==> src/rtl/alu_op_sequencer_if.sv <==
// rtl/alu_op_sequencer_if.sv - request/result handshake bundle for the ALU op sequencer
interface alu_op_sequencer_if #(
    parameter int WIDTH = 4
);
    logic               in_valid;
    logic               in_ready;
    logic [2:0]         op;
    logic [WIDTH-1:0]   a;
    logic [WIDTH-1:0]   b;
    logic               out_valid;
    logic               out_ready;
    logic [2*WIDTH-1:0] result;
    logic               carry;
    logic               zero;

    modport master (
        output in_valid, op, a, b, out_ready,
        input  in_ready, out_valid, result, carry, zero
    );

    modport slave (
        input  in_valid, op, a, b, out_ready,
        output in_ready, out_valid, result, carry, zero
    );
endinterface

==> src/rtl/alu_op_sequencer.sv <==
// rtl/alu_op_sequencer.sv - one-at-a-time ALU op sequencer with shift-add multiply
module alu_op_sequencer #(
    parameter int WIDTH = 4,
    parameter int CNT_W = 8
) (
    input  logic             clk,
    input  logic             rst,
    alu_op_sequencer_if.slave bus,
    output logic             busy,
    output logic [CNT_W-1:0] op_count
);
    localparam int CW = (WIDTH > 1) ? $clog2(WIDTH) : 1;

    typedef enum logic [1:0] {IDLE, EXEC, MUL, DONE} state_t;

    state_t             state_q;
    logic [2:0]         op_q;
    logic [WIDTH-1:0]   a_q;
    logic [WIDTH-1:0]   b_q;
    logic [2*WIDTH-1:0] acc_q;
    logic [2*WIDTH-1:0] mcand_q;
    logic [WIDTH-1:0]   mplier_q;
    logic [CW-1:0]      cnt_q;
    logic               in_ready_q;
    logic               out_valid_q;
    logic               busy_q;
    logic [2*WIDTH-1:0] result_q;
    logic               carry_q;
    logic               zero_q;
    logic [CNT_W-1:0]   op_count_q;

    logic [WIDTH:0]     sum_d;
    logic [WIDTH:0]     diff_d;
    logic [WIDTH-1:0]   logic_d;
    logic               exec_carry_d;
    logic [2*WIDTH-1:0] exec_res_d;
    logic [2*WIDTH-1:0] acc_d;

    // Single-cycle results are formed from the latched operands only.
    always_comb begin
        sum_d        = {1'b0, a_q} + {1'b0, b_q};
        diff_d       = {1'b0, a_q} - {1'b0, b_q};
        logic_d      = '0;
        exec_carry_d = 1'b0;
        case (op_q)
            3'b000: logic_d = a_q & b_q;
            3'b001: logic_d = a_q | b_q;
            3'b010: logic_d = a_q ^ b_q;
            3'b011: logic_d = ~(a_q ^ b_q);
            3'b100: begin
                logic_d      = sum_d[WIDTH-1:0];
                exec_carry_d = sum_d[WIDTH];
            end
            3'b101: begin
                logic_d      = diff_d[WIDTH-1:0];
                exec_carry_d = diff_d[WIDTH];
            end
            3'b110: logic_d = ~a_q;
            default: logic_d = '0;
        endcase
        exec_res_d = {{WIDTH{1'b0}}, logic_d};
        acc_d      = acc_q + (mplier_q[0] ? mcand_q : '0);
    end

    always_ff @(posedge clk or posedge rst) begin
        if (rst) begin
            state_q     <= IDLE;
            op_q        <= '0;
            a_q         <= '0;
            b_q         <= '0;
            acc_q       <= '0;
            mcand_q     <= '0;
            mplier_q    <= '0;
            cnt_q       <= '0;
            in_ready_q  <= 1'b1;
            out_valid_q <= 1'b0;
            busy_q      <= 1'b0;
            result_q    <= '0;
            carry_q     <= 1'b0;
            zero_q      <= 1'b0;
            op_count_q  <= '0;
        end else begin
            case (state_q)
                IDLE: begin
                    if (bus.in_valid && in_ready_q) begin
                        op_q       <= bus.op;
                        a_q        <= bus.a;
                        b_q        <= bus.b;
                        acc_q      <= '0;
                        mcand_q    <= {{WIDTH{1'b0}}, bus.a};
                        mplier_q   <= bus.b;
                        cnt_q      <= '0;
                        in_ready_q <= 1'b0;
                        busy_q     <= 1'b1;
                        state_q    <= (bus.op == 3'b111) ? MUL : EXEC;
                    end
                end
                EXEC: begin
                    result_q    <= exec_res_d;
                    carry_q     <= exec_carry_d;
                    zero_q      <= (exec_res_d == '0);
                    out_valid_q <= 1'b1;
                    state_q     <= DONE;
                end
                MUL: begin
                    // One multiplier bit per cycle; the last iteration registers the product.
                    acc_q    <= acc_d;
                    mcand_q  <= mcand_q << 1;
                    mplier_q <= mplier_q >> 1;
                    cnt_q    <= cnt_q + CW'(1);
                    if (cnt_q == CW'(WIDTH - 1)) begin
                        result_q    <= acc_d;
                        carry_q     <= 1'b0;
                        zero_q      <= (acc_d == '0);
                        out_valid_q <= 1'b1;
                        state_q     <= DONE;
                    end
                end
                DONE: begin
                    if (bus.out_ready) begin
                        out_valid_q <= 1'b0;
                        op_count_q  <= op_count_q + CNT_W'(1);
                        busy_q      <= 1'b0;
                        in_ready_q  <= 1'b1;
                        state_q     <= IDLE;
                    end
                end
                default: state_q <= IDLE;
            endcase
        end
    end

    assign bus.in_ready  = in_ready_q;
    assign bus.out_valid = out_valid_q;
    assign bus.result    = result_q;
    assign bus.carry     = carry_q;
    assign bus.zero      = zero_q;
    assign busy          = busy_q;
    assign op_count      = op_count_q;
endmodule
==> src/flat_wrapper.sv <==
// flat-port wrapper written by rule: the top's interface ports become plain ports
module alu_op_sequencer_flat 
#(
    parameter int WIDTH = 4,
    parameter int CNT_W = 8
)
  (clk, rst, busy, op_count, bus_in_valid, bus_op, bus_a, bus_b, bus_out_ready, bus_in_ready, bus_out_valid, bus_result, bus_carry, bus_zero);
  alu_op_sequencer_if #(.WIDTH(WIDTH)) bus_i ();
  input  logic clk;
  input  logic rst;
  output logic busy;
  output logic [CNT_W-1:0] op_count;
  input wire logic [$bits(bus_i.in_valid)-1:0] bus_in_valid;
  input wire logic [$bits(bus_i.op)-1:0] bus_op;
  input wire logic [$bits(bus_i.a)-1:0] bus_a;
  input wire logic [$bits(bus_i.b)-1:0] bus_b;
  input wire logic [$bits(bus_i.out_ready)-1:0] bus_out_ready;
  output wire logic [$bits(bus_i.in_ready)-1:0] bus_in_ready;
  output wire logic [$bits(bus_i.out_valid)-1:0] bus_out_valid;
  output wire logic [$bits(bus_i.result)-1:0] bus_result;
  output wire logic [$bits(bus_i.carry)-1:0] bus_carry;
  output wire logic [$bits(bus_i.zero)-1:0] bus_zero;
  assign bus_i.in_valid = bus_in_valid;
  assign bus_i.op = bus_op;
  assign bus_i.a = bus_a;
  assign bus_i.b = bus_b;
  assign bus_i.out_ready = bus_out_ready;
  assign bus_in_ready = bus_i.in_ready;
  assign bus_out_valid = bus_i.out_valid;
  assign bus_result = bus_i.result;
  assign bus_carry = bus_i.carry;
  assign bus_zero = bus_i.zero;
  alu_op_sequencer #(.WIDTH(WIDTH), .CNT_W(CNT_W)) u_core (.clk(clk), .rst(rst), .bus(bus_i), .busy(busy), .op_count(op_count));
endmodule
==> config.mk <==
export PLATFORM = ihp-sg13g2
export DESIGN_NAME = alu_op_sequencer_flat
export DESIGN_NICKNAME = d
export VERILOG_FILES = /design/src/rtl/alu_op_sequencer_if.sv /design/src/rtl/alu_op_sequencer.sv /design/src/flat_wrapper.sv
export SDC_FILE = /design/constraint.sdc
export NUM_CORES = 1
export LEC_CHECK = 0
export BUFFER_PORTS_ARGS = -buffer_cell sg13g2_buf_1
export CORE_MARGIN = 35
export CORE_UTILIZATION = 54
export CTS_CLUSTER_DIAMETER = 150
export DETAILED_ROUTE_END_ITERATION = 7
export PLACE_DENSITY_LB_ADDON = 0.08
export SLEW_MARGIN = 20
export SYNTH_ARGS = -nofsm -noshare
export SYNTH_HDL_FRONTEND = slang
export SYNTH_SLANG_ARGS = --single-unit
==> constraint.sdc <==
create_clock -name clk -period 1.3 [get_ports clk]
set_input_delay 0.13 -clock clk [delete_from_list [all_inputs] [get_ports clk]]
set_output_delay 0.13 -clock clk [all_outputs]
set_load 0.02 [all_outputs]
==> ihp-sg13g2_excerpts/config.mk <==
# From ihp-sg13g2/config.mk (excerpt)
# The design's config.mk overrides what is set with ?=.
export DONT_USE_CELLS += \
sg13g2_lgcp_1 \
sg13g2_sighold \
sg13g2_slgcp_1 \
sg13g2_dfrbp_2
export MIN_ROUTING_LAYER    ?= Metal2
export MAX_ROUTING_LAYER    ?= Metal5
==> ihp-sg13g2_excerpts/tech.lef <==
# From ihp-sg13g2/lef/sg13g2_tech.lef (excerpt)
LAYER Metal2
  TYPE ROUTING ;
  DIRECTION VERTICAL ;
  PITCH 0.48 ;
  WIDTH 0.20 ;
END Metal2
LAYER Metal3
  TYPE ROUTING ;
  DIRECTION HORIZONTAL ;
  PITCH 0.42 ;
  WIDTH 0.20 ;
END Metal3
LAYER Metal4
  TYPE ROUTING ;
  DIRECTION VERTICAL ;
  PITCH 0.48 ;
  WIDTH 0.20 ;
END Metal4
LAYER Metal5
  TYPE ROUTING ;
  DIRECTION HORIZONTAL ;
  PITCH 0.42 ;
  WIDTH 0.20 ;
END Metal5
# From ihp-sg13g2/lef/sg13g2_stdcell.lef (excerpt)
SITE CoreSite
  CLASS CORE ;
  SIZE 0.48 BY 3.78 ;
END CoreSite
==> ihp-sg13g2_excerpts/setRC.tcl <==
# From ihp-sg13g2/setRC.tcl (excerpt)
# Resistance in kohm and capacitance in pF, per um of wire. Final timing uses extracted values instead.
set_layer_rc -layer Metal2 -resistance 2.53519E-03 -capacitance 1.69121E-04
set_layer_rc -layer Metal3 -resistance 1.54329E-03 -capacitance 1.82832E-04
set_layer_rc -layer Metal4 -resistance 6.31424E-04 -capacitance 1.66454E-04
set_layer_rc -layer Metal5 -resistance 6.84051E-04 -capacitance 8.57431E-05
set_wire_rc -signal -resistance 2.07259E-03 -capacitance 1.73072E-04
set_wire_rc -clock -resistance 2.48603E-03 -capacitance 1.44812E-04
==> ihp-sg13g2_excerpts/cells.lib <==
/* An excerpt, not the whole library; the values are those that the flow read. Cells: for some kinds
   of gate, the type with the most total area after synthesis of run 1. It also covers part of the
   worst setup path after layout of run 1. Some of that path's arcs have their delay table, in full.
   Of an arc's conditions, only those that set its delay on the path are kept. Everything else is
   left out. */
/* ihp-sg13g2/lib/sg13g2_stdcell_typ_1p20V_25C.lib */
library (sg13g2_stdcell_typ_1p20V_25C) {
  delay_model : table_lookup;
  capacitive_load_unit (1,pf);
  leakage_power_unit : "1pW";
  time_unit : "1ns";
  voltage_unit : "1V";
  nom_temperature : 25;
  nom_voltage : 1.2;
  operating_conditions (sg13g2_stdcell_typ_1p20V_25C) {
    process : 1;
    temperature : 25;
    voltage : 1.2;
  }
  lu_table_template (TIMING_DELAY_7x7ds1) {
    variable_1 : input_net_transition;
    variable_2 : total_output_net_capacitance;
  }
  cell (sg13g2_a221oi_1) {
    area : 14.5152;
    pin (Y) {
      direction : "output";
      function : "!((A1*A2)+(B1*B2)+C1)";
      timing () {
        related_pin : "B2";
        timing_sense : negative_unate;
        timing_type : combinational;
        when : "(A1 * !A2 * B1 * !C1)";
        cell_rise (TIMING_DELAY_7x7ds1) {
          index_1 ("0.0186, 0.0966, 0.174, 0.3294, 0.6408, 1.263, 2.5074");
          index_2 ("0.001, 0.0234, 0.039, 0.0648, 0.108, 0.18, 0.3");
          values ( \
            "0.107336, 0.3069, 0.444153, 0.670791, 1.05023, 1.68157, 2.73412", \
            "0.136267, 0.33759, 0.475176, 0.70241, 1.08132, 1.71433, 2.76564", \
            "0.157489, 0.364341, 0.502094, 0.729024, 1.10886, 1.74051, 2.79396", \
            "0.190059, 0.415989, 0.55627, 0.784059, 1.16386, 1.79589, 2.8489", \
            "0.23475, 0.5061, 0.657984, 0.894278, 1.27707, 1.90975, 2.9628", \
            "0.292029, 0.639331, 0.81966, 1.08393, 1.48967, 2.13348, 3.18669", \
            "0.375875, 0.83052, 1.06028, 1.38107, 1.84952, 2.54799, 3.6347" \
          );
        }
      }
    }
    pin (A1) {
      direction : "input";
      capacitance : 0.00296655;
      rise_capacitance : 0.00294125;
      fall_capacitance : 0.00299185;
    }
    pin (A2) {
      direction : "input";
      capacitance : 0.00300247;
      rise_capacitance : 0.00305076;
      fall_capacitance : 0.00295419;
    }
    pin (B1) {
      direction : "input";
      capacitance : 0.00292453;
      rise_capacitance : 0.00291621;
      fall_capacitance : 0.00293285;
    }
    pin (B2) {
      direction : "input";
      capacitance : 0.00302059;
      rise_capacitance : 0.00308525;
      fall_capacitance : 0.00295594;
    }
    pin (C1) {
      direction : "input";
      capacitance : 0.0028559;
      rise_capacitance : 0.00293337;
      fall_capacitance : 0.00277843;
    }
  }
  cell (sg13g2_buf_8) {
    area : 23.5872;
    cell_leakage_power : 692.69;
    pin (X) {
      direction : "output";
      function : "A";
    }
    pin (A) {
      direction : "input";
      capacitance : 0.00856578;
      rise_capacitance : 0.00870885;
      fall_capacitance : 0.00842272;
    }
  }
  cell (sg13g2_dfrbpq_1) {
    area : 48.9888;
    cell_leakage_power : 510.516;
    pin (Q) {
      direction : "output";
      function : "IQ";
    }
    pin (CLK) {
      direction : "input";
      capacitance : 0.00276968;
      rise_capacitance : 0.00296935;
      fall_capacitance : 0.00253673;
    }
    pin (D) {
      direction : "input";
      capacitance : 0.00141962;
      rise_capacitance : 0.00140953;
      fall_capacitance : 0.00142972;
    }
    pin (RESET_B) {
      direction : "input";
      capacitance : 0.00508666;
      rise_capacitance : 0.00509659;
      fall_capacitance : 0.00507838;
    }
    ff (IQ,IQN) {
      clear : "RESET_B'";
      clocked_on : "CLK";
      next_state : "D";
    }
  }
  cell (sg13g2_dfrbpq_2) {
    area : 50.8032;
    pin (Q) {
      direction : "output";
      function : "IQ";
      timing () {
        related_pin : "CLK";
        timing_sense : non_unate;
        timing_type : rising_edge;
        cell_rise (TIMING_DELAY_7x7ds1) {
          index_1 ("0.0186, 0.0966, 0.174, 0.3294, 0.6408, 1.263, 2.5074");
          index_2 ("0.001, 0.0468, 0.078, 0.1296, 0.216, 0.36, 0.6");
          values ( \
            "0.167479, 0.239245, 0.282804, 0.354412, 0.474129, 0.673521, 1.006", \
            "0.205028, 0.276785, 0.320311, 0.392013, 0.511729, 0.711206, 1.04357", \
            "0.230715, 0.302456, 0.345941, 0.417511, 0.537241, 0.736556, 1.0695", \
            "0.269105, 0.340814, 0.384362, 0.455974, 0.575667, 0.774967, 1.10725", \
            "0.3243, 0.396061, 0.439583, 0.511148, 0.630938, 0.830225, 1.16242", \
            "0.400433, 0.47233, 0.515871, 0.587529, 0.707205, 0.906748, 1.23883", \
            "0.502744, 0.575123, 0.618683, 0.690349, 0.810033, 1.00941, 1.34157" \
          );
        }
      }
    }
    pin (CLK) {
      direction : "input";
      capacitance : 0.00277906;
      rise_capacitance : 0.00297907;
      fall_capacitance : 0.00254571;
    }
    pin (D) {
      direction : "input";
      capacitance : 0.00142328;
      rise_capacitance : 0.00141333;
      fall_capacitance : 0.00143324;
    }
    pin (RESET_B) {
      direction : "input";
      capacitance : 0.00513072;
      rise_capacitance : 0.00514108;
      fall_capacitance : 0.00512209;
    }
    ff (IQ,IQN) {
      clear : "RESET_B'";
      clocked_on : "CLK";
      next_state : "D";
    }
  }
  cell (sg13g2_nand2_1) {
    area : 7.2576;
    cell_leakage_power : 81.2456;
    pin (Y) {
      direction : "output";
      function : "!(A*B)";
    }
    pin (A) {
      direction : "input";
      capacitance : 0.00288593;
      rise_capacitance : 0.00292764;
      fall_capacitance : 0.00284422;
    }
    pin (B) {
      direction : "input";
      capacitance : 0.00297812;
      rise_capacitance : 0.00309603;
      fall_capacitance : 0.0028602;
    }
  }
  cell (sg13g2_o21ai_1) {
    area : 9.072;
    cell_leakage_power : 126.64;
    pin (Y) {
      direction : "output";
      function : "!((A1+A2)*B1)";
    }
    pin (A1) {
      direction : "input";
      capacitance : 0.00337155;
      rise_capacitance : 0.00346418;
      fall_capacitance : 0.00327892;
    }
    pin (A2) {
      direction : "input";
      capacitance : 0.0033406;
      rise_capacitance : 0.00352754;
      fall_capacitance : 0.00315366;
    }
    pin (B1) {
      direction : "input";
      capacitance : 0.00320963;
      rise_capacitance : 0.00329962;
      fall_capacitance : 0.00311964;
    }
  }
}
Word-level counts from Yosys, hierarchy flattened. Cells that the tools add are included.

Register bits: 56. Output and inout bits: 21. Logic and storage cells: 85.

Add/sub/neg operators: 5. Equality and inequality tests: 14. Mux-type cells: 30. Bitwise logic cells: 5. Reduce and logical (&&, ||, !) cells: 16.

Operators with widths (count): 8-bit one-hot mux with 2 select lines (3); 8-bit two-way mux (4); 4-bit one-hot mux with 7 select lines (1); 8-bit logical NOT (2); 3-bit == test, second input constant (4); 2-bit two-way mux (5); 1-bit one-hot mux with 2 select lines (5); 3-bit AND reduction (3); 8-bit by 1-bit adder with 8-bit output, second input constant (1); 8-bit adder (1); 4-bit inverter (2); 2-bit one-hot mux with 4 select lines (1); 4-bit one-hot mux with 2 select lines (1); 2-bit AND reduction (4); 1-bit two-way mux (7); 2-bit == test, second input constant (3); 3-bit by 2-bit == test with 1-bit output, second input constant (2); 2-bit nonzero test (3); 4-bit by 4-bit adder with 5-bit output (1); 4-bit by 4-bit subtractor with 5-bit output (1); 4-bit AND (1); 4-bit two-way mux (1); 2-bit by 1-bit inequality test with 1-bit output, second input constant (2); 4-bit bitwise OR (1); other kinds (11) (11).

Longest topological paths before layout. Gate-level depths: netlist of run 1.

Depth in word-level cells: 5. Depth in mapped cells: 10.

Worst setup path after synthesis of run 1. No wires, ideal clock.

Path kind: reg2reg. From: register u_core.acc_q[0]. To: register u_core.zero_q (netlist: u_core.bus.zero). Setup time: 127 ps. Arrival time: 1218 ps. Required time: 1173 ps. Slack: -45 ps. Stages on the path, launching flop included: 10. Period minus slack after synthesis: 1345 ps. Path through: dfrbpq_1 -> buf_8 -> nand3_1 -> a22oi_1 -> o21ai_1 -> nor4_2 -> nor3_2 -> or4_1 -> or3_1 -> o21ai_1.

Longest elaborated chain between the ends: 4.

Ends and longest elaborated chain: start, declared (line alu_op_sequencer.sv:20) `logic [2*WIDTH-1:0] acc_q;`; start signal, assigned (line alu_op_sequencer.sv:71) `acc_q <= '0;`; start signal, assigned (line alu_op_sequencer.sv:89) `acc_q <= '0;`; start signal, assigned (line alu_op_sequencer.sv:107) `acc_q <= acc_d;`; 8-bit adder (line alu_op_sequencer.sv:62) `acc_d = acc_q + (mplier_q[0] ? mcand_q : '0);`; 8-bit logical NOT (line alu_op_sequencer.sv:114) `zero_q <= (acc_d == '0);`; 1-bit two-way mux (line alu_op_sequencer.sv:111) `if (cnt_q == CW'(WIDTH - 1)) begin`; 1-bit one-hot mux with 2 select lines (line alu_op_sequencer.sv:83) `case (state_q)`; end signal, assigned (line alu_op_sequencer.sv:101) `zero_q <= (exec_res_d == '0);`; end signal, assigned (line alu_op_sequencer.sv:114); end, declared (line alu_op_sequencer.sv:29) `logic zero_q;`.

Every way passes these cells. The select of a mux whose other input is x is not followed. A chain may end at the register's enable or synchronous reset.

Worst setup path in the final report of run 1.
From: register u_core.a_q[0]. To: register u_core.zero_q (netlist: u_core.bus.zero).

Longest elaborated chain between the ends: 5. Elaborated cells between the ends (all ways): 10.

Ends and longest elaborated chain: start, declared (line alu_op_sequencer.sv:18) `logic [WIDTH-1:0] a_q;`; start signal, assigned (line alu_op_sequencer.sv:87) `a_q <= bus.a;`; parallel branches: the longest is 2 deep, another holds 4-bit by 4-bit subtractor with 5-bit output; 4-bit one-hot mux with 7 select lines (*) (line alu_op_sequencer.sv:45) `case (op_q)`; 8-bit logical NOT (*) (line alu_op_sequencer.sv:101); 1-bit one-hot mux with 2 select lines (*) (line alu_op_sequencer.sv:83).

Mark *: on every way between the ends.

Use of the excerpt's cells after synthesis of run 1.
Instances and area: dfrbpq_1 (count 56, total area 2743.4 um2); o21ai_1 (count 49, total area 444.5 um2); nand2_1 (count 50, total area 362.9 um2); buf_8 (count 13, total area 306.6 um2); a221oi_1 (count 5, total area 72.6 um2); types not in the excerpt (28) (count 266, total area 2624.6 um2); all cells (count 439, total area 6554.6 um2).

Cell delays on the worst setup path of the routed design of run 1. Loads are pin plus wire capacitance. Wire resistance can move a delay away from a plain table lookup.

Path kind: reg2reg. Clock arrival at the launching flip-flop: 0.2318 ns.

Arcs: dfrbpq_2 (pins CLK -> Q, edge in and out rise -> rise, wire delay to the input 0.0000 ns, input slew 0.0525 ns, fanout 3, load capacitance 0.0194 pF, arc delay 0.2125 ns); xor2_1 (pins B -> X, edge in and out rise -> rise, wire delay to the input 0.0003 ns, input slew 0.0518 ns, fanout 3, load capacitance 0.0190 pF, arc delay 0.1917 ns); buf_2 (pins A -> X, edge in and out rise -> rise, wire delay to the input 0.0002 ns, input slew 0.1790 ns, fanout 3, load capacitance 0.0157 pF, arc delay 0.1422 ns); a21oi_2 (pins A1 -> Y, edge in and out rise -> fall, wire delay to the input 0.0001 ns, input slew 0.0478 ns, fanout 1, load capacitance 0.0051 pF, arc delay 0.0557 ns); o21ai_1 (pins A1 -> Y, edge in and out fall -> rise, wire delay to the input 0.0000 ns, input slew 0.0396 ns, fanout 1, load capacitance 0.0062 pF, arc delay 0.1110 ns); o21ai_1 (pins B1 -> Y, edge in and out rise -> fall, wire delay to the input 0.0001 ns, input slew 0.1024 ns, fanout 1, load capacitance 0.0046 pF, arc delay 0.0704 ns); a221oi_1 (pins B2 -> Y, edge in and out fall -> rise, wire delay to the input 0.0000 ns, input slew 0.0517 ns, fanout 2, load capacitance 0.0137 pF, arc delay 0.2328 ns); and4_1 (pins B -> X, edge in and out rise -> rise, wire delay to the input 0.0003 ns, input slew 0.2295 ns, fanout 1, load capacitance 0.0036 pF, arc delay 0.2037 ns); a22oi_1 (pins A2 -> Y, edge in and out rise -> fall, wire delay to the input 0.0000 ns, input slew 0.0443 ns, fanout 1, load capacitance 0.0060 pF, arc delay 0.0800 ns); o21ai_1 (pins B1 -> Y, edge in and out fall -> rise, wire delay to the input 0.0001 ns, input slew 0.0631 ns, fanout 1, load capacitance 0.0020 pF, arc delay 0.0438 ns).

Arrival time: 1.5768 ns. Required time: 1.4064 ns. Slack: -0.1704 ns.

==> impl_metrics.env, run 1 <==
export IMPL_status="finished, violations left"
export IMPL_violations="setup timing"
export IMPL_fp_dieH_um=180.2
export IMPL_p_int_mw=5.517
export IMPL_antenna_found_initial=0
export IMPL_dp_cells=538
export IMPL_first_pass_iters=4
export IMPL_cts_sinks=56
export IMPL_holdWs_ns=0.07787
export IMPL_cp_slowest_stage_delay_ns=0.23
export IMPL_seq_area_frac_synth_pct=41.85
export IMPL_stdcell_count=565
export IMPL_tns_ns=-0.7980
export IMPL_grt_overflow=0
export IMPL_ys_flop_type="dfrbpq_1"
export IMPL_coreArea_sq_mm=0.01163
export IMPL_required_ns=1.41
export IMPL_ys_warnings_count=1
export IMPL_min_to="u_core.a_q[2]"
export IMPL_nFillCells=645
export IMPL_power_switching_mw=3.211
export IMPL_place_area_sq_mm=0.007065
export IMPL_rows=28
export IMPL_maxSlewHeadroom_pct=90.85
export IMPL_clkPwrFrac_pct=7.1
export IMPL_netlist_instances=439
export IMPL_setup_violations=9
export IMPL_drtIter0Drc=139
export IMPL_fin_util_pct=64.58
export IMPL_drcViolationCount=0
export IMPL_seqPwrFrac_pct=44.2
export IMPL_syn_area_sq_mm=0.006555
export IMPL_syn_to_final_growth_pct=14.61
export IMPL_grt_usage_pct=5.408
export IMPL_critPathSlowestCell="a221oi_1"
export IMPL_reg2reg_from="u_core.a_q[0]"
export IMPL_cap_violations=0
export IMPL_grt_pass1_wl_um=21380
export IMPL_power_leakage_nw=288.3
export IMPL_rsz0062_at_grt="true"
export IMPL_worstHoldStart="bus_a[2]"
export IMPL_ir_worst_vdd_mv=10.72
export IMPL_place_worst_setup_slack_ns=-0.1606
export IMPL_wl_per_cell_um=23.80
export IMPL_pin_count=36
export IMPL_diodes=0
export IMPL_route_metal4_wl_um=319
export IMPL_cts_made_buffers=9
export IMPL_drv_fanout=0
export IMPL_die_x_um=180.2
export IMPL_criticalPathCategory="flop to flop"
export IMPL_synth_nets=454
export IMPL_num_vias=3443
export IMPL_fin_area_sq_mm=0.007513
export IMPL_clk_pin_slew_ns=0.05
export IMPL_ff2ff_path_depth=9
export IMPL_fin_skew_ns=0.006052
export IMPL_postRouteWirelength_um=13450
export IMPL_viasPerCell=6.094
export IMPL_drive_gt1_share_pct=12.39
export IMPL_power_frac_comb_pct=48.7
export IMPL_min_period_ns=1.470
export IMPL_grt_start_max_net_pins=9
export IMPL_fin_crit_sh_pct=113.1
export IMPL_insertion_delay_ns=0.23
export IMPL_rrSetupSlack_ns=-0.17
export IMPL_slew_violations=0
export IMPL_start_util_pct=56.35
export IMPL_ys_types=33
export IMPL_fmax_ghz=0.6801
export IMPL_tap_cells=0
export IMPL_cpMostUsedCell="o21ai_1"
export IMPL_gp_congestion=0.5078
export IMPL_hold_violations=0
export IMPL_critPathArrivalTime_ns=1.58
export IMPL_cts_tree="done"
export IMPL_root_buffer="buf_4"
export IMPL_hpwl_um=10460
export IMPL_ant_nets=0
export IMPL_synth_seq_cells=56
export IMPL_power_density_mw_per_mm2=1162
export IMPL_worst_pin_slew_ns=0.2295
export IMPL_die_area_sq_mm=0.03246
export IMPL_finalWorstSetupSlack_ns=-0.1704
export IMPL_critPathMaxFanout=3
export IMPL_io_buffers=35
export IMPL_crit_chain="xor2_1 > buf_2 > a21oi_2 > o21ai_1 > o21ai_1 > a221oi_1 > and4_1 > a22oi_1 > o21ai_1"
export IMPL_switching_share_pct=36.79
export IMPL_power_mw=8.728
export IMPL_postCtsHoldBufs=0
export IMPL_cts_buffer_depth=2
export IMPL_r2r_end="u_core.bus.zero"
export IMPL_wl_metal3_um=6601
export IMPL_fin_nets=582
export IMPL_endpoint_kind="flop"
export IMPL_worstHoldPathCells=3
export IMPL_htree_num_levels=3
export IMPL_grt_pass1_vias=3530
export IMPL_syn_avg_cell_area_sq_um=14.93
export IMPL_cp_start_kind="flop"
export IMPL_metal2Wirelength_um=6526
export IMPL_hp_class="input port to flop"
## what timing repair did
| action | CTS | global route |
|---|---|---|
| setup buffers | 15 | 8 |
| pin swaps | 31 | 23 |
| setup endpoints to repair | 10 | 19 |
| gates resized for setup | 21 | 27 |
## power groups by stage
stage               sequential [mW]  combinational, mW  clock, mW
floorplan                      3.73               2.96          0
global placement               3.82               3.77          0
detailed placement             3.84               3.84          0
CTS                            3.83               4.01      0.641
global route                   3.93               4.72      0.687
finish                         3.86               4.25      0.620
## cells in the final DEF, fill, tap and decap left out, types with 12 or more instances in the layout
cell      synthesis  layout
buf_1            18     128
nand2_1          50      50
o21ai_1          49      49
dfrbpq_1         56      45
nor2_1           34      31
inv_1            28      26
nand3_1          22      22
buf_2             5      22
a22oi_1          21      21
a21oi_1          30      19
xnor2_1          15      15
and2_1           12      12
mux2_1           12      12
## synth_stat cells (10+ instances only)
cell type  count  area share (%)
nand2_1       50             5.5
dfrbpq_1      56              42
mux2_1        12             3.3
a21oi_1       30             4.2
o21ai_1       49             6.8
and2_1        12             1.7
a22oi_1       21             3.5
nand4_1       10             1.7
nor2_1        34             3.8
buf_1         18             2.0
nand3_1       22             3.0
buf_8         13             4.7
a21o_1        11             2.1
xnor2_1       15             3.3
inv_1         28             2.3
## critical path, delay by kind of cell, from the launching register on
kind / cells / cell delay, ns
AND/OR/NAND/NOR: 1 / 0.20
AO/OA/AOI/OAI: 6 / 0.59
XOR/XNOR: 1 / 0.19
buffers and inverters: 1 / 0.14
flip-flops: 1 / 0.21
## final cells by class
cell class              instances  area, sq um  share of cell area (%)
clock buffers                   9        130.6                   1.739
multi-input cells             316         3228                   42.96
repair buffers                155         1228                   16.35
flip-flops and latches         56         2763                   36.78
inverters                      29        163.3                   2.173
## layer usage
metal | vias to the layer above | GRT usage [%] | share of wire (%)
Metal3 | 59 | 9.707 | 49
Metal2 | 1592 | 12.06 | 49
Metal5 | - | 0 | 0
Metal4 | 0 | 0.07909 | 2.4
Metal1 | 1792 | - | -
## registers in the layout (all words and copies together) (netlist names)
signal,cells
u_core.acc_q,8
u_core.bus.result,8
u_core.mcand_q,8
u_core.op_count,8
u_core.a_q,4
u_core.b_q,4
u_core.mplier_q,4
u_core.op_q,3
u_core.cnt_q,2
u_core.state_q,2
u_core.bus.carry,1
u_core.bus.in_ready,1
u_core.bus.out_valid,1
u_core.bus.zero,1
u_core.busy,1
## logic make-up after synthesis
group / after synthesis / share of synthesized area (%)
AND/OR/NAND/NOR: 165 / 21.84
AO/OA/AOI/OAI: 116 / 17.65
multiplexers: 12 / 3.322
flip-flops: 56 / 41.85
XOR/XNOR: 23 / 5.093
buffers and inverters: 67 / 10.24
## worst max-delay path by stage
stage	slack [ns]	startpoint	to	cells after the start
after floorplan	-0.02	u_core.acc_q[0]	u_core.bus.zero	9
after global placement	-0.16	u_core.acc_q[2]	u_core.bus.result[6]	8
after detailed placement	-0.16	u_core.acc_q[0]	u_core.bus.result[6]	8
after CTS	-0.12	u_core.mcand_q[0]	u_core.bus.result[6]	8
after global routing	-0.27	u_core.op_q[0]	u_core.bus.zero	9
final	-0.17	u_core.a_q[0]	u_core.bus.zero	9
(Power assumes the default switching activity.)
==> run 2, diff against run 1 <==
--- a/config.mk
+++ b/config.mk
@@ -10,6 +10,7 @@
 export CORE_UTILIZATION = 54
 export CTS_CLUSTER_DIAMETER = 150
 export DETAILED_ROUTE_END_ITERATION = 7
+export GPL_TIMING_DRIVEN = 0
 export PLACE_DENSITY_LB_ADDON = 0.08
 export SLEW_MARGIN = 20
 export SYNTH_ARGS = -nofsm -noshare
==> impl_metrics.env, run 2 (synthesis gave the netlist of run 1 again) <==
export IMPL_status="finished, violations left"
export IMPL_violations="setup timing"
export IMPL_power_leakage_nw=292.0
export IMPL_route_metal4_wl_um=597
export IMPL_maxSlewHeadroom_pct=88.70
export IMPL_fin_area_sq_mm=0.007648
export IMPL_ant_nets=0
export IMPL_grt_pass1_vias=3480
export IMPL_cp_start_kind="flop"
export IMPL_final_common_cell="buf_1"
export IMPL_coreArea_sq_mm=0.01163
export IMPL_cts_buffer_depth=2
export IMPL_grt_start_max_net_pins=9
export IMPL_nFillCells=607
export IMPL_grt_pass1_wl_um=22510
export IMPL_ir_worst_vdd_mv=11.04
export IMPL_diodes=0
export IMPL_power_switching_mw=3.292
export IMPL_rows=28
export IMPL_grt_usage_pct=5.820
export IMPL_fin_nets=561
export IMPL_power_density_mw_per_mm2=1191
export IMPL_slew_violations=0
export IMPL_cap_violations=0
export IMPL_hp_class="input port to flop"
export IMPL_wl_per_cell_um=26.33
export IMPL_postRouteWirelength_um=14320
export IMPL_endpoint_kind="flop"
export IMPL_start_util_pct=56.35
export IMPL_power_mw=9.105
export IMPL_first_pass_iters=4
export IMPL_antenna_found_initial=0
export IMPL_clkPwrFrac_pct=6.9
export IMPL_viasPerCell=6.403
export IMPL_cts_sinks=56
export IMPL_tns_ns=-1.322
export IMPL_clk_pin_slew_ns=0.05
export IMPL_gp_congestion=0.5073
export IMPL_hold_violations=0
export IMPL_rsz0062_at_grt="true"
export IMPL_place_worst_setup_slack_ns=-0.2726
export IMPL_stdcell_count=544
export IMPL_grt_overflow=0
export IMPL_metal2Wirelength_um=6772
export IMPL_fmax_ghz=0.6697
export IMPL_pin_count=36
export IMPL_finalWorstSetupSlack_ns=-0.1933
export IMPL_drv_fanout=0
export IMPL_insertion_delay_ns=0.24
export IMPL_die_area_sq_mm=0.03246
export IMPL_criticalPathCategory="flop to flop"
export IMPL_place_area_sq_mm=0.007022
export IMPL_fp_dieH_um=180.2
export IMPL_syn_to_final_growth_pct=16.66
export IMPL_htree_num_levels=3
export IMPL_io_buffers=35
export IMPL_root_buffer="buf_4"
export IMPL_drtIter0Drc=209
export IMPL_tap_cells=0
export IMPL_num_vias=3483
export IMPL_fin_crit_sh_pct=114.9
export IMPL_fin_skew_ns=0.005514
export IMPL_critPathMaxFanout=6
export IMPL_cts_made_buffers=9
export IMPL_die_x_um=180.2
export IMPL_setup_violations=10
export IMPL_seqPwrFrac_pct=39.9
export IMPL_layout_common_cells="buf_1, dfrbpq_1, o21ai_1"
export IMPL_hpwl_um=10570
export IMPL_cts_tree="done"
export IMPL_drive_gt1_share_pct=14.15
export IMPL_dp_cells=503
export IMPL_critPathArrivalTime_ns=1.61
export IMPL_power_frac_comb_pct=53.2
export IMPL_wl_metal3_um=6951
export IMPL_p_int_mw=5.813
export IMPL_drcViolationCount=0
export IMPL_postCtsHoldBufs=0
export IMPL_required_ns=1.41
export IMPL_min_period_ns=1.493
export IMPL_switching_share_pct=36.15
export IMPL_worst_pin_slew_ns=0.2832
-- run 2: worst paths after layout --
path / from / to / slack (ns) / cells past startpoint
max reg2reg: u_core.mcand_q[0] / u_core.bus.zero / -0.19 / 10
min reg2reg: u_core.mplier_q[1] / u_core.mplier_q[1] / 0.29 / 2
min in group asynchronous: rst / u_core.state_q[0] / 0.23 / 3
max: u_core.mcand_q[0] / u_core.bus.zero / -0.19 / 10
min: bus_op[2] / u_core.op_q[2] / 0.07 / 3
max in group asynchronous: rst / u_core.bus.in_ready / 0.52 / 5
-- run 2: area by class of cell --
cell class | count | area, sq um | share of cell area [%]
timing repair buffer | 99 | 890.9 | 11.65
clock buffer | 9 | 130.6 | 1.708
buffer | 35 | 508.0 | 6.643
inverter | 29 | 172.4 | 2.254
multi-input combinational | 316 | 3199 | 41.83
sequential | 56 | 2747 | 35.92
-- run 2: what timing repair did --
| action | CTS | global route |
|---|---|---|
| setup endpoints to repair | 40 | 38 |
| setup buffers | 25 | 11 |
| endpoints found under the hold margin | 0 | 0 |
| pin swaps | 35 | 31 |
| resized for setup | 32 | 28 |
-- run 2: worst max-delay path, cell delays in order, from the launching register on --
cell      delay (ns)
dfrbpq_1        0.20
buf_8           0.08
nand3_1         0.11
buf_1           0.10
o21ai_1         0.05
xnor2_1         0.14
nand2_2         0.09
xnor2_1         0.16
or4_1           0.22
or3_1           0.15
o21ai_1         0.07
-- run 2: power by group through the flow --
stage	clock network [mW]	registers, mW	logic, mW
after floorplan	0	3.73	2.96
after global placement	0	3.63	3.90
after detailed placement	0	3.64	4.10
after CTS	0.650	3.63	4.47
after global routing	0.706	3.67	5.28
final	0.628	3.63	4.85
-- run 2: layer usage --
layer	vias up	track usage [%]	share of wire [%]
Metal1	1756	-	-
Metal2	1619	13.71	47
Metal3	108	9.937	49
Metal4	0	0	4.2
Metal5	-	0	0
-- run 2: per-stage QoR --
step           hold WS, ns  util (%)
5_1_grt            0.04916     65.74
4_1_cts            0.05511     63.96
6_report           0.06563     65.74
2_1_floorplan       0.2256         -
3_5_place_dp        0.2766     60.36
3_3_place_gp        0.2669     58.55
==> run 3, diff against run 2 <==
--- a/config.mk
+++ b/config.mk
@@ -7,7 +7,7 @@
 export LEC_CHECK = 0
 export BUFFER_PORTS_ARGS = -buffer_cell sg13g2_buf_1
 export CORE_MARGIN = 35
-export CORE_UTILIZATION = 54
+export CORE_UTILIZATION = 35
 export CTS_CLUSTER_DIAMETER = 150
 export DETAILED_ROUTE_END_ITERATION = 7
 export GPL_TIMING_DRIVEN = 0
==> constraint.sdc (replaced) <==
create_clock -name clk -period 1.28 [get_ports clk]
set_input_delay 0.128 -clock clk [delete_from_list [all_inputs] [get_ports clk]]
set_output_delay 0.128 -clock clk [all_outputs]
set_load 0.02 [all_outputs]
==> impl_metrics.env, run 3 (synthesis gave the netlist of run 1 again) <==
export IMPL_hpwl_um=11700
export IMPL_min_period_ns=1.484
export IMPL_drcViolationCount=0
export IMPL_grt_pass1_vias=3494
export IMPL_wl_per_cell_um=28.17
export IMPL_htree_num_levels=3
export IMPL_status="finished, violations left"
export IMPL_cts_tree="done"
export IMPL_fp_dieH_um=206.9
export IMPL_layout_common_cells="buf_1, dfrbpq_1, o21ai_1"
export IMPL_insertion_delay_ns=0.24
export IMPL_clk_pin_slew_ns=0.05
export IMPL_fin_crit_sh_pct=115.9
export IMPL_cts_made_buffers=9
export IMPL_hp_class="input port to flop"
export IMPL_critPathArrivalTime_ns=1.60
export IMPL_rows=35
export IMPL_setup_violations=13
export IMPL_power_switching_mw=3.401
export IMPL_drtIter0Drc=130
export IMPL_cap_violations=0
export IMPL_finalWorstSetupSlack_ns=-0.2038
export IMPL_criticalPathCategory="flop to flop"
export IMPL_violations="setup timing"
export IMPL_clkPwrFrac_pct=6.9
export IMPL_fin_skew_ns=0.007154
export IMPL_first_pass_iters=4
export IMPL_fin_util_pct=42.72
export IMPL_root_buffer="buf_4"
export IMPL_grt_overflow=0
export IMPL_pin_count=36
export IMPL_required_ns=1.39
export IMPL_cp_start_kind="flop"
export IMPL_critPathSlowestCell="dfrbpq_2"
export IMPL_switching_share_pct=36.17
export IMPL_seqPwrFrac_pct=39.7
export IMPL_power_leakage_nw=683.4
export IMPL_power_density_mw_per_mm2=1216
export IMPL_hold_violations=0
export IMPL_fmax_ghz=0.6740
export IMPL_place_worst_setup_slack_ns=-0.3400
export IMPL_viasPerCell=6.285
export IMPL_num_vias=3457
export IMPL_postCtsHoldBufs=0
export IMPL_worst_pin_slew_ns=0.2810
export IMPL_slew_violations=0
export IMPL_die_area_sq_mm=0.04279
export IMPL_fin_nets=567
export IMPL_rsz0062_at_grt="true"
export IMPL_drive_gt1_share_pct=17.09
export IMPL_ir_worst_vdd_mv=11.98
export IMPL_syn_to_final_growth_pct=17.94
export IMPL_diodes=0
export IMPL_power_frac_comb_pct=53.4
export IMPL_maxSlewHeadroom_pct=88.79
export IMPL_antenna_found_initial=0
export IMPL_grt_usage_pct=4.762
export IMPL_cts_buffer_depth=2
export IMPL_cts_sinks=56
export IMPL_cp_slowest_stage_delay_ns=0.23
export IMPL_grt_pass1_wl_um=23340
export IMPL_p_int_mw=6.002
export IMPL_tap_cells=0
export IMPL_critPathMaxFanout=6
export IMPL_ant_nets=0
export IMPL_drv_fanout=0
export IMPL_postRouteWirelength_um=15500
export IMPL_crit_chain="buf_1 > a21oi_2 > a22oi_1 > o21ai_1 > buf_2 > nor4_2 > nor3_2 > or4_1 > or3_1 > o21ai_1"
export IMPL_final_common_cell="buf_1"
export IMPL_start_util_pct=36.22
export IMPL_gp_congestion=0.5044
export IMPL_grt_start_max_net_pins=9
export IMPL_coreArea_sq_mm=0.01810
export IMPL_endpoint_kind="flop"
export IMPL_nFillCells=1171
export IMPL_cpMostUsedCell="o21ai_1"
export IMPL_io_buffers=35
export IMPL_die_x_um=206.9
[run 3: cell count changes in the layout (fill, tap and decap cells not counted), moves of 4 or more]
cell and change:
buf_1 -5, dfrbpq_1 -4, buf_4 +7, dfrbpq_2 +4, buf_2 +6
[run 3: final timing paths]
path | startpoint | to | slack (ns) | depth (start not counted)
hold / removal | bus_a[2] | u_core.a_q[2] | 0.08 | 3
setup / recovery | u_core.mcand_q[0] | u_core.bus.zero | -0.20 | 10
min in group asynchronous | rst | u_core.state_q[1] | 0.41 | 4
hold reg to reg | u_core.op_count[7] | u_core.op_count[7] | 0.29 | 1
setup reg to reg | u_core.mcand_q[0] | u_core.bus.zero | -0.20 | 10
max in group asynchronous | rst | u_core.a_q[2] | 0.42 | 5
[run 3: per-layer routing]
metal | track usage, % | wire (um) | vias to the layer above
Metal1 | - | - | 1769
Metal2 | 10.29 | 7471 | 1626
Metal3 | 8.864 | 7753 | 62
Metal4 | 0 | 270 | 0
Metal5 | 0 | 0 | -
[run 3: per-stage QoR]
step           total power [mW]  cell area [sq um]  std cells  setup TNS (ns)  hold slack [ns]
4_1_cts                   9.058               7481        534          -1.593          0.07253
6_report                  9.404               7731        550          -1.499          0.08230
3_3_place_gp              7.808               6811        474          -1.757           0.2714
2_1_floorplan             6.791               6557        439        -0.04443           0.2236
3_5_place_dp              7.948               7014        502          -7.069           0.2741
5_1_grt                   10.05               7731        550          -2.810          0.07015
[run 3: final cells by class]
cell class / count / area [sq um] / share of cell area (%)
buffer: 33 / 473.6 / 6.125
clock buffer: 9 / 130.6 / 1.690
inverter: 29 / 170.6 / 2.206
multi-input combinational: 316 / 3204 / 41.45
sequential: 56 / 2754 / 35.63
timing repair buffer: 107 / 997.9 / 12.91
[run 3: critical path, delay by kind of cell, from the launching register on]
kind / cells / cell delay (ns)
flip-flops: 1 / 0.23
AO/OA/AOI/OAI: 4 / 0.38
buffers and inverters: 2 / 0.19
AND/OR/NAND/NOR: 4 / 0.58
[run 3: what timing repair did]
| item | in CTS | in global routing |
|---|---|---|
| endpoints found under the hold margin | 0 | 0 |
| endpoints found under the setup margin | 43 | 41 |
| resized for setup | 46 | 37 |
| pin swaps | 33 | 38 |
| setup buffers | 24 | 20 |
[run 3: power groups by stage]
stage / clock [mW] / sequential [mW] / combinational (mW)
global route: 0.742 / 3.79 / 5.53
CTS: 0.687 / 3.70 / 4.67
finish: 0.652 / 3.73 / 5.02
floorplan: 0 / 3.79 / 3.00
detailed placement: 0 / 3.71 / 4.24
global placement: 0 / 3.71 / 4.10
